===== src/rtl/score_board.sv =====
// BCD score counter with saturating ripple increment and a 3x5 (2x2-scaled) glyph renderer.
// Optional high-score register and second display line: define SCORE_BOARD_HISCORE_EN.
module score_board #(
    parameter int CONV        = 2,
    parameter int NUM_DIGITS  = 4,
    parameter int OFFSET      = 120,
    parameter int DIGIT_PITCH = 10,
    parameter int VOFFSET     = 2
) (
    input  logic                    clk,
    input  logic                    rst,
    input  logic                    i_game_start,
    input  logic                    i_game_frozen,
    input  logic                    i_game_tick,
    input  logic [9-CONV:0]         i_hpos,
    input  logic [9-CONV:0]         i_vpos,
    output logic [4*NUM_DIGITS-1:0] o_score,
    output logic [4*NUM_DIGITS-1:0] o_hiscore,
    output logic                    o_saturated,
    output logic                    o_score_color
);

    localparam int SW = 4 * NUM_DIGITS;
    localparam int PW = 10 - CONV;

    // Glyph rows packed {row4..row0}; within a row bit 0 is the leftmost font column.
    function automatic logic [14:0] font_glyph(input logic [3:0] d);
        case (d)
            4'd0:    font_glyph = {3'b111, 3'b101, 3'b101, 3'b101, 3'b111};
            4'd1:    font_glyph = {3'b001, 3'b001, 3'b001, 3'b001, 3'b001};
            4'd2:    font_glyph = {3'b111, 3'b001, 3'b111, 3'b100, 3'b111};
            4'd3:    font_glyph = {3'b111, 3'b100, 3'b111, 3'b100, 3'b111};
            4'd4:    font_glyph = {3'b100, 3'b100, 3'b111, 3'b101, 3'b101};
            4'd5:    font_glyph = {3'b111, 3'b100, 3'b111, 3'b001, 3'b111};
            4'd6:    font_glyph = {3'b111, 3'b101, 3'b111, 3'b001, 3'b111};
            4'd7:    font_glyph = {3'b100, 3'b100, 3'b100, 3'b100, 3'b111};
            4'd8:    font_glyph = {3'b111, 3'b101, 3'b111, 3'b101, 3'b111};
            4'd9:    font_glyph = {3'b111, 3'b100, 3'b111, 3'b101, 3'b111};
            default: font_glyph = 15'd0;
        endcase
    endfunction

    function automatic logic all_nines(input logic [SW-1:0] s);
        all_nines = 1'b1;
        for (int k = 0; k < NUM_DIGITS; k++) begin
            if (s[4*k +: 4] != 4'd9) all_nines = 1'b0;
        end
    endfunction

    // Ripple increment; a fully saturated score is returned unchanged rather than wrapping.
    function automatic logic [SW-1:0] bcd_inc(input logic [SW-1:0] s);
        logic carry;
        carry   = ~all_nines(s);
        bcd_inc = s;
        for (int k = 0; k < NUM_DIGITS; k++) begin
            if (carry) begin
                if (s[4*k +: 4] == 4'd9) begin
                    bcd_inc[4*k +: 4] = 4'd0;
                end else begin
                    bcd_inc[4*k +: 4] = s[4*k +: 4] + 4'd1;
                    carry = 1'b0;
                end
            end
        end
    endfunction

    // One display line: cells whose left edge would sit left of column 0 are never lit.
    function automatic logic line_lit(input logic [PW-1:0] hpos, input logic [PW-1:0] vpos,
                                      input logic [SW-1:0] digits, input int line_y);
        int         cell_x;
        int         dx;
        int         dy;
        logic [14:0] glyph;
        logic [3:0]  idx;
        line_lit = 1'b0;
        dy = int'(vpos) - line_y;
        if (dy >= 0 && dy < 10) begin
            for (int k = 0; k < NUM_DIGITS; k++) begin
                cell_x = OFFSET - k * DIGIT_PITCH;
                dx     = int'(hpos) - cell_x;
                if (cell_x >= 0 && dx >= 0 && dx < 6) begin
                    glyph    = font_glyph(digits[4*k +: 4]);
                    idx      = 4'((dy >> 1) * 3 + (dx >> 1));
                    line_lit = line_lit | glyph[idx];
                end
            end
        end
    endfunction

    logic lit_p0;

    always_ff @(posedge clk) begin
        if (rst) begin
            o_score <= '0;
        end else if (i_game_start) begin
            o_score <= '0;
        end else if (i_game_tick && !i_game_frozen) begin
            o_score <= bcd_inc(o_score);
        end
    end

    assign o_saturated = all_nines(o_score);

`ifdef SCORE_BOARD_HISCORE_EN
    logic frozen_p1;
    logic frozen_rise;

    assign frozen_rise = i_game_frozen & ~frozen_p1;

    always_ff @(posedge clk) begin
        if (rst) begin
            frozen_p1 <= 1'b0;
            o_hiscore <= '0;
        end else begin
            frozen_p1 <= i_game_frozen;
            if (frozen_rise && (o_score > o_hiscore)) o_hiscore <= o_score;
        end
    end

    always_comb begin
        lit_p0 = line_lit(i_hpos, i_vpos, o_score, VOFFSET)
               | line_lit(i_hpos, i_vpos, o_hiscore, VOFFSET + 12);
    end
`else
    assign o_hiscore = '0;

    always_comb begin
        lit_p0 = line_lit(i_hpos, i_vpos, o_score, VOFFSET);
    end
`endif

    // p0 -> p1: pixel colour registered, one cycle behind the sampled position
    always_ff @(posedge clk) begin
        if (rst) o_score_color <= 1'b0;
        else     o_score_color <= lit_p0;
    end

endmodule

===== config.mk =====
export PLATFORM = asap7
export DESIGN_NAME = score_board
export DESIGN_NICKNAME = d
export VERILOG_FILES = /design/src/rtl/score_board.sv
export SDC_FILE = /design/constraint.sdc
export NUM_CORES = 1
export LEC_CHECK = 0
export ABC_CLOCK_PERIOD_IN_PS = 1140
export BUFFER_PORTS_ARGS = -buffer_cell BUFx2_ASAP7_75t_R
export CAP_MARGIN = 30
export CORE_MARGIN = 1.2
export CORE_UTILIZATION = 50
export CORNER = WC
export DETAILED_ROUTE_END_ITERATION = 7
export PLACE_DENSITY = 0.72
export SLEW_MARGIN = 30
export SYNTH_ARGS = -nofsm -noshare
export SYNTH_HDL_FRONTEND = slang
export SYNTH_SLANG_ARGS = --single-unit

===== constraint.sdc =====
# times in ps, capacitances in fF
create_clock -name clk -period 1140 [get_ports clk]
set_input_delay 228 -clock clk [delete_from_list [all_inputs] [get_ports clk]]
set_output_delay 228 -clock clk [all_outputs]
set_load 1 [all_outputs]

==> results of run 1 <==
[logic make-up (layout without fill, tap and decap cells)]
logic type / Yosys count / count (layout) / share of synthesized area
XOR/XNOR: 24 / 24 / 0.06254
AND/OR/NAND/NOR: 172 / 172 / 0.2625
other: 1 / 16 / 0.0007107
flip-flops: 61 / 61 / 0.2890
adder cells (fa/ha/maj): 7 / 7 / 0.02203
buffers and inverters: 94 / 99 / 0.1040
AO/OA/AOI/OAI: 141 / 141 / 0.2592
[critical path: stages]
cell	delay, ps
BUFx2	57
XNOR2x2	71
XNOR2x2	59
FAx1	74
BUFx2	49
OR2x2	43
OR3x1	45
OA211x2	53
AND3x1	29
NAND2x1	15
AND5x1	65
OA31x2	45
OA211x2	37
[cells in the mapped netlist, types with 3 or more instances]
cell / number / area (um2)
OAI22x1: 3 / 0.4374
XNOR2x2: 17 / 2.726
BUFx2: 40 / 2.916
AND5x1: 6 / 0.6998
AO21x1: 43 / 3.762
AO32x1: 5 / 0.5832
FAx1: 6 / 1.225
NAND2x1: 36 / 3.149
OR5x1: 5 / 0.5832
OR2x2: 14 / 1.225
XOR2x2: 7 / 1.123
INVx2: 8 / 0.4666
BUFx3: 4 / 0.3499
INVx1: 33 / 1.443
DFFHQNx1: 61 / 17.79
AND2x2: 21 / 1.837
AO221x1: 8 / 1.166
OA31x2: 4 / 0.8748
OR4x1: 10 / 1.021
AND4x1: 8 / 0.8165
OA211x2: 12 / 1.400
AO22x1: 3 / 0.3937
OAI21x1: 15 / 1.750
OA21x2: 33 / 3.368
OR3x1: 27 / 2.362
AND3x1: 19 / 1.662
BUFx6f: 3 / 0.4374
OA22x2: 3 / 0.4374
NOR2x1: 15 / 1.312
AOI21x1: 7 / 0.8165
[per-layer routing]
layer | wire length [um] | part of all wire | up-vias | global-route usage
M1 | - | - | 1732 | -
M2 | 453 | 0.43 | 2247 | 0.1772
M3 | 477 | 0.45 | 204 | 0.1285
M4 | 100 | 0.095 | 25 | 0.02603
M5 | 19 | 0.018 | 0 | 0.01756
M6 | 0 | 0 | 0 | 0
M7 | 0 | 0 | - | 0
[area by class of cell]
class / instances / area (um2)
Clock buffer: 14 / 1.735
Clock inverter: 2 / 0.1458
Fill cell: 651 / 53.93
Inverter: 45 / 2.260
Multi-Input combinational cell: 344 / 37.31
Sequential cell: 61 / 17.79
Tap cell: 80 / 2.333
Tie cell: 16 / 0.6998
Timing Repair Buffer: 38 / 2.770
[metrics by stage]
stage	utilization	instance area (um2)	instances	worst slack [ps]	hold WS (ps)
after floorplan	-	62.20	515	216.9	128.6
after global placement	0.5309	63.16	584	243.1	132.5
after detailed placement	0.5309	63.16	584	239.4	129.4
after CTS	0.5467	65.04	600	337.0	131.0
after global routing	0.5467	65.04	600	322.0	138.0
final	0.5467	65.04	600	334.6	133.4
[worst max-delay path by stage]
stage / from / to / slack (ps) / cells after the start
after global routing: i_vpos[2] / o_score_color$_SDFF_PP0_ / 322 / 13
after floorplan: i_vpos[2] / o_score_color$_SDFF_PP0_ / 217 / 13
final: i_vpos[2] / o_score_color$_SDFF_PP0_ / 335 / 13
after global placement: i_vpos[2] / o_score_color$_SDFF_PP0_ / 243 / 13
after CTS: i_vpos[2] / o_score_color$_SDFF_PP0_ / 337 / 13
after detailed placement: i_vpos[2] / o_score_color$_SDFF_PP0_ / 239 / 13
[power groups by stage]
stage / logic [W] / clock network, W / registers, W
floorplan: 0.0000251 / 0 / 0.0000521
global placement: 0.0000271 / 0 / 0.0000521
detailed placement: 0.0000273 / 0 / 0.0000521
CTS: 0.0000274 / 0.0000404 / 0.0000502
global route: 0.0000289 / 0.0000420 / 0.0000502
finish: 0.0000273 / 0.0000399 / 0.0000502
==> key figures, run 1 <==
Pwr
  • Total power divided by cell area: approximately 1800 nW/um2
  • Internal power summed over all cells: about 0.000086 W
  • Proportion of power drawn by flip-flops and latches: 0.428
  • Combinational Power Share: 0.232
  • Fraction of power spent switching nets: 0.2626
  • Maximum ir drop on the vdd rail: between 0.6 and 0.7 mV
  • Total power: between 0.0001 and 0.00015 W
  • P_leak: 822.2 nW
  • Net load switching power: between 0.00003 and 0.00004 W
  • Power share of the clock group: 0.340

Clock network
  • CTS hold repair buffers: 0
  • Clock buffers created by TritonCTS: 9
  • H-tree Lvls: 3
  • Source-to-sink clock delay at the later pin of the worst-skew pair: slightly below 90 ps
  • Clock slew seen by the registers of the worst setup and hold paths: just over 30 ps
  • TritonCTS clock tree: done
  • Cells resized by post-CTS repair: 0
  • CTS sink count: 61
  • Setup Fix Bufs, Post-CTS: 0
  • Cell at the root of the clock tree: BUFx4
  • Clk buf depth: 2

Synth
  • Post-synth cell types: 50
  • Total of flip-flops plus latches after synthesis: 61
  • Share of synthesized flip-flops with an asynchronous set or reset: 0
  • Syn Area/Cell: roughly 0.12 um2
  • Sequential cell area fraction in the yosys report: 0.2890
  • Post-synthesis instance total: 500
  • Synthesis warning total: 1
  • Netlist area before placement: between 60 and 70 um2
  • Flip-flop cell with the highest count after synthesis: DFFHQNx1

Route
  • Number of design-rule violations left by the first detailed-router iteration: 89
  • Detailed-route wire length per cell: 1.748 um
  • Post-route DRC violation count: 0
  • DRT Pass-1 Iters: 3
  • Vias per Instance: about 7.0
  • Antenna-violating nets left: 0
  • Total vias in the final route: approximately 4200
  • Detailed-route wire length: 1049 um

Placed design
  • Number of buffers added on ports: 36
  • Placer's final routability congestion estimate: roughly 0.52
  • DPL Wire Length: between 700 and 800 um

GRT
  • Largest net degree at the start of global routing: 26
  • Remaining Overflow, GRT: 0
  • Via count of the first global-routing pass: ~3700
  • Total global routing track utilization: 0.07117
  • Global-route wire length before repair: 1732 um

Die
  • Width of the chip: around 13 um
  • Area of the die: roughly 180 um2
  • Die Y: about 13 um
  • Total number of placement rows: 40
  • Area inside the core boundary: roughly 120 um2
  • Starting Density: 0.5173
  • Number of ports placed on the die boundary: 55

Timing
  • Headroom to the max-slew limit: 0.3513
  • Setup repair after global routing missed its margin: no
  • Number of max-slew violations in the final report: 0
  • Layout Skew: roughly 6 ps
  • Maximum achievable frequency: about 1200 MHz
  • Post-route setup TNS: 0 ps
  • Setup violators final: 0
  • Transition at the pin with the smallest max-transition slack: 207.6 ps
  • Count of final hold-check violations: 0
  • Final critical path time including I/O delays and setup: ~800 ps
  • Part of the cycle the worst path needs: 0.7065

Min path
  • Worst hold start: o_score[12]$_SDFFE_PP0P_
  • Worst min-delay path class: flop to flop
  • Worst-case hold path end point: o_score[12]$_SDFFE_PP0P_
  • Number of cells on the worst hold path: 1

Outcome
  • Run status: complete, no violations

Setup path
  • Count of cells along the worst register-to-register path: 9
  • Critical Path Source Type: primary input
  • Critical path arrival: 872 ps
  • Worst R2R Setup Slack: 433 ps
  • Worst reg2reg path startpoint: o_score[6]$_SDFFE_PP0P_
  • Worst endpoint required time: about 1200 ps
  • Maximum fanout encountered on the critical timing path: 12
  • Worst Setup End Kind: flop
  • Critical setup path kind: primary input to flop

Layout
  • Fraction of final layout cells with drive strength greater than 1: 0.3635
  • Most frequent cells in the layout: 61 x DFFHQNx1, 43 x AO21x1, 40 x BUFx2, 36 x NAND2x1
  • Antenna cells: 0
  • Post-layout net count: about 540
  • Most common cell after layout, fill and taps aside: DFFHQNx1
  • Area growth syn-to-layout: 5.686%

Flow run
  • Max-cap violations: 0
No activity file was read; power rests on OpenSTA's default activity.
==> run 2: changes to the inputs <==
--- a/config.mk
+++ b/config.mk
@@ -5,14 +5,14 @@
 export SDC_FILE = /design/constraint.sdc
 export NUM_CORES = 1
 export LEC_CHECK = 0
-export ABC_CLOCK_PERIOD_IN_PS = 1140
+export ABC_CLOCK_PERIOD_IN_PS = 720
 export BUFFER_PORTS_ARGS = -buffer_cell BUFx2_ASAP7_75t_R
 export CAP_MARGIN = 30
 export CORE_MARGIN = 1.2
 export CORE_UTILIZATION = 50
 export CORNER = WC
 export DETAILED_ROUTE_END_ITERATION = 7
-export PLACE_DENSITY = 0.72
+export PLACE_DENSITY = 0.74
 export SLEW_MARGIN = 30
 export SYNTH_ARGS = -nofsm -noshare
 export SYNTH_HDL_FRONTEND = slang
==> constraint.sdc (replaced) <==
# times in ps, capacitances in fF
create_clock -name clk -period 720 [get_ports clk]
set_input_delay 144 -clock clk [delete_from_list [all_inputs] [get_ports clk]]
set_output_delay 144 -clock clk [all_outputs]
set_load 1 [all_outputs]
==> run 2 against run 1 <==
  * Core utilization rose by 1.7 points
  * Via count up 2.5%
  * Sequential share of layout area decreased by 0.80 points
  * First-iteration DRC count is 83% higher
  * Final cell count rose by 3.7%
==> key figures, run 2 (same netlist as run 1, synthesis figures left out) <==
Layout
  • Post-layout net count: 564 (was 542)
  • Post-route cell area: 67.01 um2 (was 65.04 um2)
  • Final Core Density: 0.5632 (was 0.5467)
  • Area taken by flip-flops and latches: 17.79 um2 (unchanged)
  • Post-Layout Cell Count: 622 (was 600)
  • Most frequent cells in the layout: 61 x DFFHQNx1, 60 x BUFx2, 43 x AO21x1, 36 x NAND2x1 (was 61 x DFFHQNx1, 43 x AO21x1, 40 x BUFx2, 36 x NAND2x1)
  • Area growth syn-to-layout: 8.885% (was 5.686%)
  • Filler cells: 643 (was 651)
  • Area used by multi-input combinational logic: 37.37 um2 (was 37.31 um2)
  • Fraction of final layout cells with drive strength greater than 1: 0.3893 (was 0.3635)
  • Most common cell after layout, fill and taps aside: DFFHQNx1 (unchanged)
  • Antenna cells: 0 (unchanged)

Clock network
  • Source-to-sink clock delay at the later pin of the worst-skew pair: 89 ps (about the same)
  • Cell at the root of the clock tree: BUFx4 (unchanged)
  • CTS hold repair buffers: 0 (unchanged)
  • Clk buf depth: 2 (unchanged)
  • Clock slew seen by the registers of the worst setup and hold paths: 31 ps (about the same)
  • Setup Fix Bufs, Post-CTS: 0 (unchanged)
  • Cells resized by post-CTS repair: 0 (unchanged)
  • TritonCTS clock tree: done (unchanged)
  • H-tree Lvls: 3 (unchanged)
  • Clock buffers created by TritonCTS: 9 (unchanged)
  • CTS sink count: 61 (unchanged)

Timing
  • Setup repair after global routing missed its margin: no (unchanged)
  • Count of final hold-check violations: 0 (unchanged)
  • Maximum achievable frequency: ~1600 MHz
  • Setup violators final: 0 (unchanged)
  • Headroom to the max-slew limit: 0.5407 (was 0.3513)
  • Transition at the pin with the smallest max-transition slack: 147.0 ps (was 207.6 ps)
  • Number of max-slew violations in the final report: 0 (unchanged)
  • Post-route setup TNS: 0 ps (unchanged)
  • Layout Skew: 5.542 ps (was 6.044 ps)
  • Worst Setup Slack, final: 80.84 ps (was 334.6 ps)
  • Final critical path time including I/O delays and setup: about 640 ps
  • Part of the cycle the worst path needs: 0.8877

Pwr
  • Fraction of power spent switching nets: 0.2548 (was 0.2626)
  • Proportion of power drawn by flip-flops and latches: 0.406 (was 0.428)
  • Power share of the clock group: 0.356 (was 0.340)
  • Combinational Power Share: 0.238 (was 0.232)
  • Net load switching power: 0.00004983 W (was 0.00003081 W)
  • Internal power summed over all cells: 0.0001449 W (was 0.00008571 W)
  • P_leak: 855.4 nW (was 822.2 nW)
  • Total power divided by cell area: 2918 nW/um2 (was 1804 nW/um2)
  • Maximum ir drop on the vdd rail: 1.210 mV (was 0.6920 mV)

Setup path
  • Top cell family by delay on the critical path: simple AND/OR/NAND/NOR gates (unchanged)
  • Critical setup path kind: primary input to flop (unchanged)
  • Worst endpoint required time: 788 ps (was 1207 ps)
  • Critical Path Source Type: primary input (unchanged)
  • Launch point of the worst path: i_vpos[2] (unchanged)
  • Critical path arrival: 707 ps (was 872 ps)
  • Worst reg2reg path startpoint: o_score[9]$_SDFFE_PP0P_ (was o_score[6]$_SDFFE_PP0P_)
  • Critical path's largest stage delay: 89 ps (was 74 ps)
  • Buffers and inverters on the worst path: 2 (unchanged)
  • Worst R2R Setup Slack: 106 ps (was 433 ps)
  • Worst path slowest cell: FAx1 (unchanged)
  • Worst Setup End Kind: flop (unchanged)
  • Ordered cell list for the critical path: BUFx2 > XNOR2x2 > XNOR2x2 > FAx1 > BUFx3 > OR4x1 > OA211x2 > AND3x1 > NAND2x1 > AND5x1 > OA31x2 > OA211x2 (was BUFx2 > XNOR2x2 > XNOR2x2 > FAx1 > BUFx2 > OR2x2 > OR3x1 > OA211x2 > AND3x1 > NAND2x1 > AND5x1 > OA31x2 > OA211x2)
  • Maximum fanout encountered on the critical timing path: 3 (was 12)
  • Count of cells along the worst register-to-register path: 9 (unchanged)

Flow run
  • Max-cap violations: 0 (unchanged)

Min path
  • Number of cells on the worst hold path: 1 (unchanged)
  • Worst-case hold path end point: o_score[12]$_SDFFE_PP0P_ (unchanged)
  • Worst hold start: o_score[12]$_SDFFE_PP0P_ (unchanged)
  • Worst min-delay path class: flop to flop (unchanged)

Die
  • Total number of placement rows: 40 (unchanged)
  • Die Y: 13.49 um (unchanged)
  • Area inside the core boundary: 119.0 um2 (unchanged)
  • Starting Density: 0.5173 (unchanged)
  • Number of ports placed on the die boundary: 55 (unchanged)
  • Width of the chip: 13.49 um (unchanged)
  • Area of the die: 182.1 um2 (unchanged)

Route
  • Detailed-route wire length per cell: 1.760 um (was 1.748 um)
  • Vias per Instance: 6.932 (was 7.013)
  • Antenna-violating nets left: 0 (unchanged)
  • Detailed-route wire length: 1095 um (was 1049 um)
  • Total vias in the final route: 4312 (was 4208)
  • Number of design-rule violations left by the first detailed-router iteration: 163 (was 89)
  • Post-route DRC violation count: 0 (unchanged)
  • DRT Pass-1 Iters: 4 (was 3)

GRT
  • Total global routing track utilization: 0.07479 (was 0.07117)
  • Global-route wire length before repair: 1831 um (was 1732 um)
  • Largest net degree at the start of global routing: 26 (unchanged)
  • Remaining Overflow, GRT: 0 (unchanged)
  • Via count of the first global-routing pass: 4004 (was 3746)

Placed design
  • DPL Wire Length: 844.5 um (was 799.1 um)
  • Number of buffers added on ports: 36 (unchanged)
  • Placed insts: 606 (was 584)
  • Placer's final routability congestion estimate: 0.5198 (was 0.5237)
  • Area of placed instances: 64.91 um2 (was 63.16 um2)
  • Placement-stage worst setup slack: -19.45 ps (was 239.4 ps)

Outcome
  • Run status: complete, no violations (unchanged)
==> run 2: worst max-delay path by stage <==
stage | endpoint | slack [ps] | depth (start not counted)
global route | o_score_color$_SDFF_PP0_ | 64 | 12
global placement | o_score_color$_SDFF_PP0_ | -5 | 12
finish | o_score_color$_SDFF_PP0_ | 81 | 12
CTS | o_score_color$_SDFF_PP0_ | 79 | 12
detailed placement | o_score_color$_SDFF_PP0_ | -19 | 12
floorplan | o_score_color$_SDFF_PP0_ | -73 | 13
==> run 2: final cells by class <==
| cell class | instances | share of cell area |
|---|---|---|
| multi-input combinational | 344 | 0.5577 |
| sequential | 61 | 0.2654 |
| timing repair buffer | 60 | 0.06658 |
| tap | 80 | 0.03481 |
| inverter | 45 | 0.03372 |
| clock buffer | 15 | 0.03024 |
| tie | 16 | 0.01044 |
| clock inverter | 1 | 0.001088 |
==> run 2: per-stage QoR <==
stage / hold WS [ps] / total power [W]
after floorplan: 128.6 / 0.0001219
after global placement: 130.6 / 0.0001282
after detailed placement: 131.4 / 0.0001288
after CTS: 131.9 / 0.0001965
after global routing: 136.5 / 0.0002013
final: 132.7 / 0.0001955
==> run 2: layer usage <==
| layer | global-route usage | up-vias | wire (um) |
|---|---|---|---|
| M7 | 0 | - | 0 |
| M6 | 0 | 0 | 0 |
| M5 | 0.02161 | 0 | 24 |
| M4 | 0.02362 | 23 | 99 |
| M3 | 0.1431 | 236 | 516 |
| M2 | 0.1771 | 2276 | 455 |
| M1 | - | 1777 | - |
==> run 2: power groups by stage <==
stage                     sequential, W  combinational [W]   clock, W
after CTS                     0.0000794          0.0000466  0.0000705
after global placement        0.0000824          0.0000458          0
after global routing          0.0000794          0.0000491  0.0000728
final                         0.0000794          0.0000465  0.0000696
after floorplan               0.0000823          0.0000396          0
after detailed placement      0.0000824          0.0000464          0
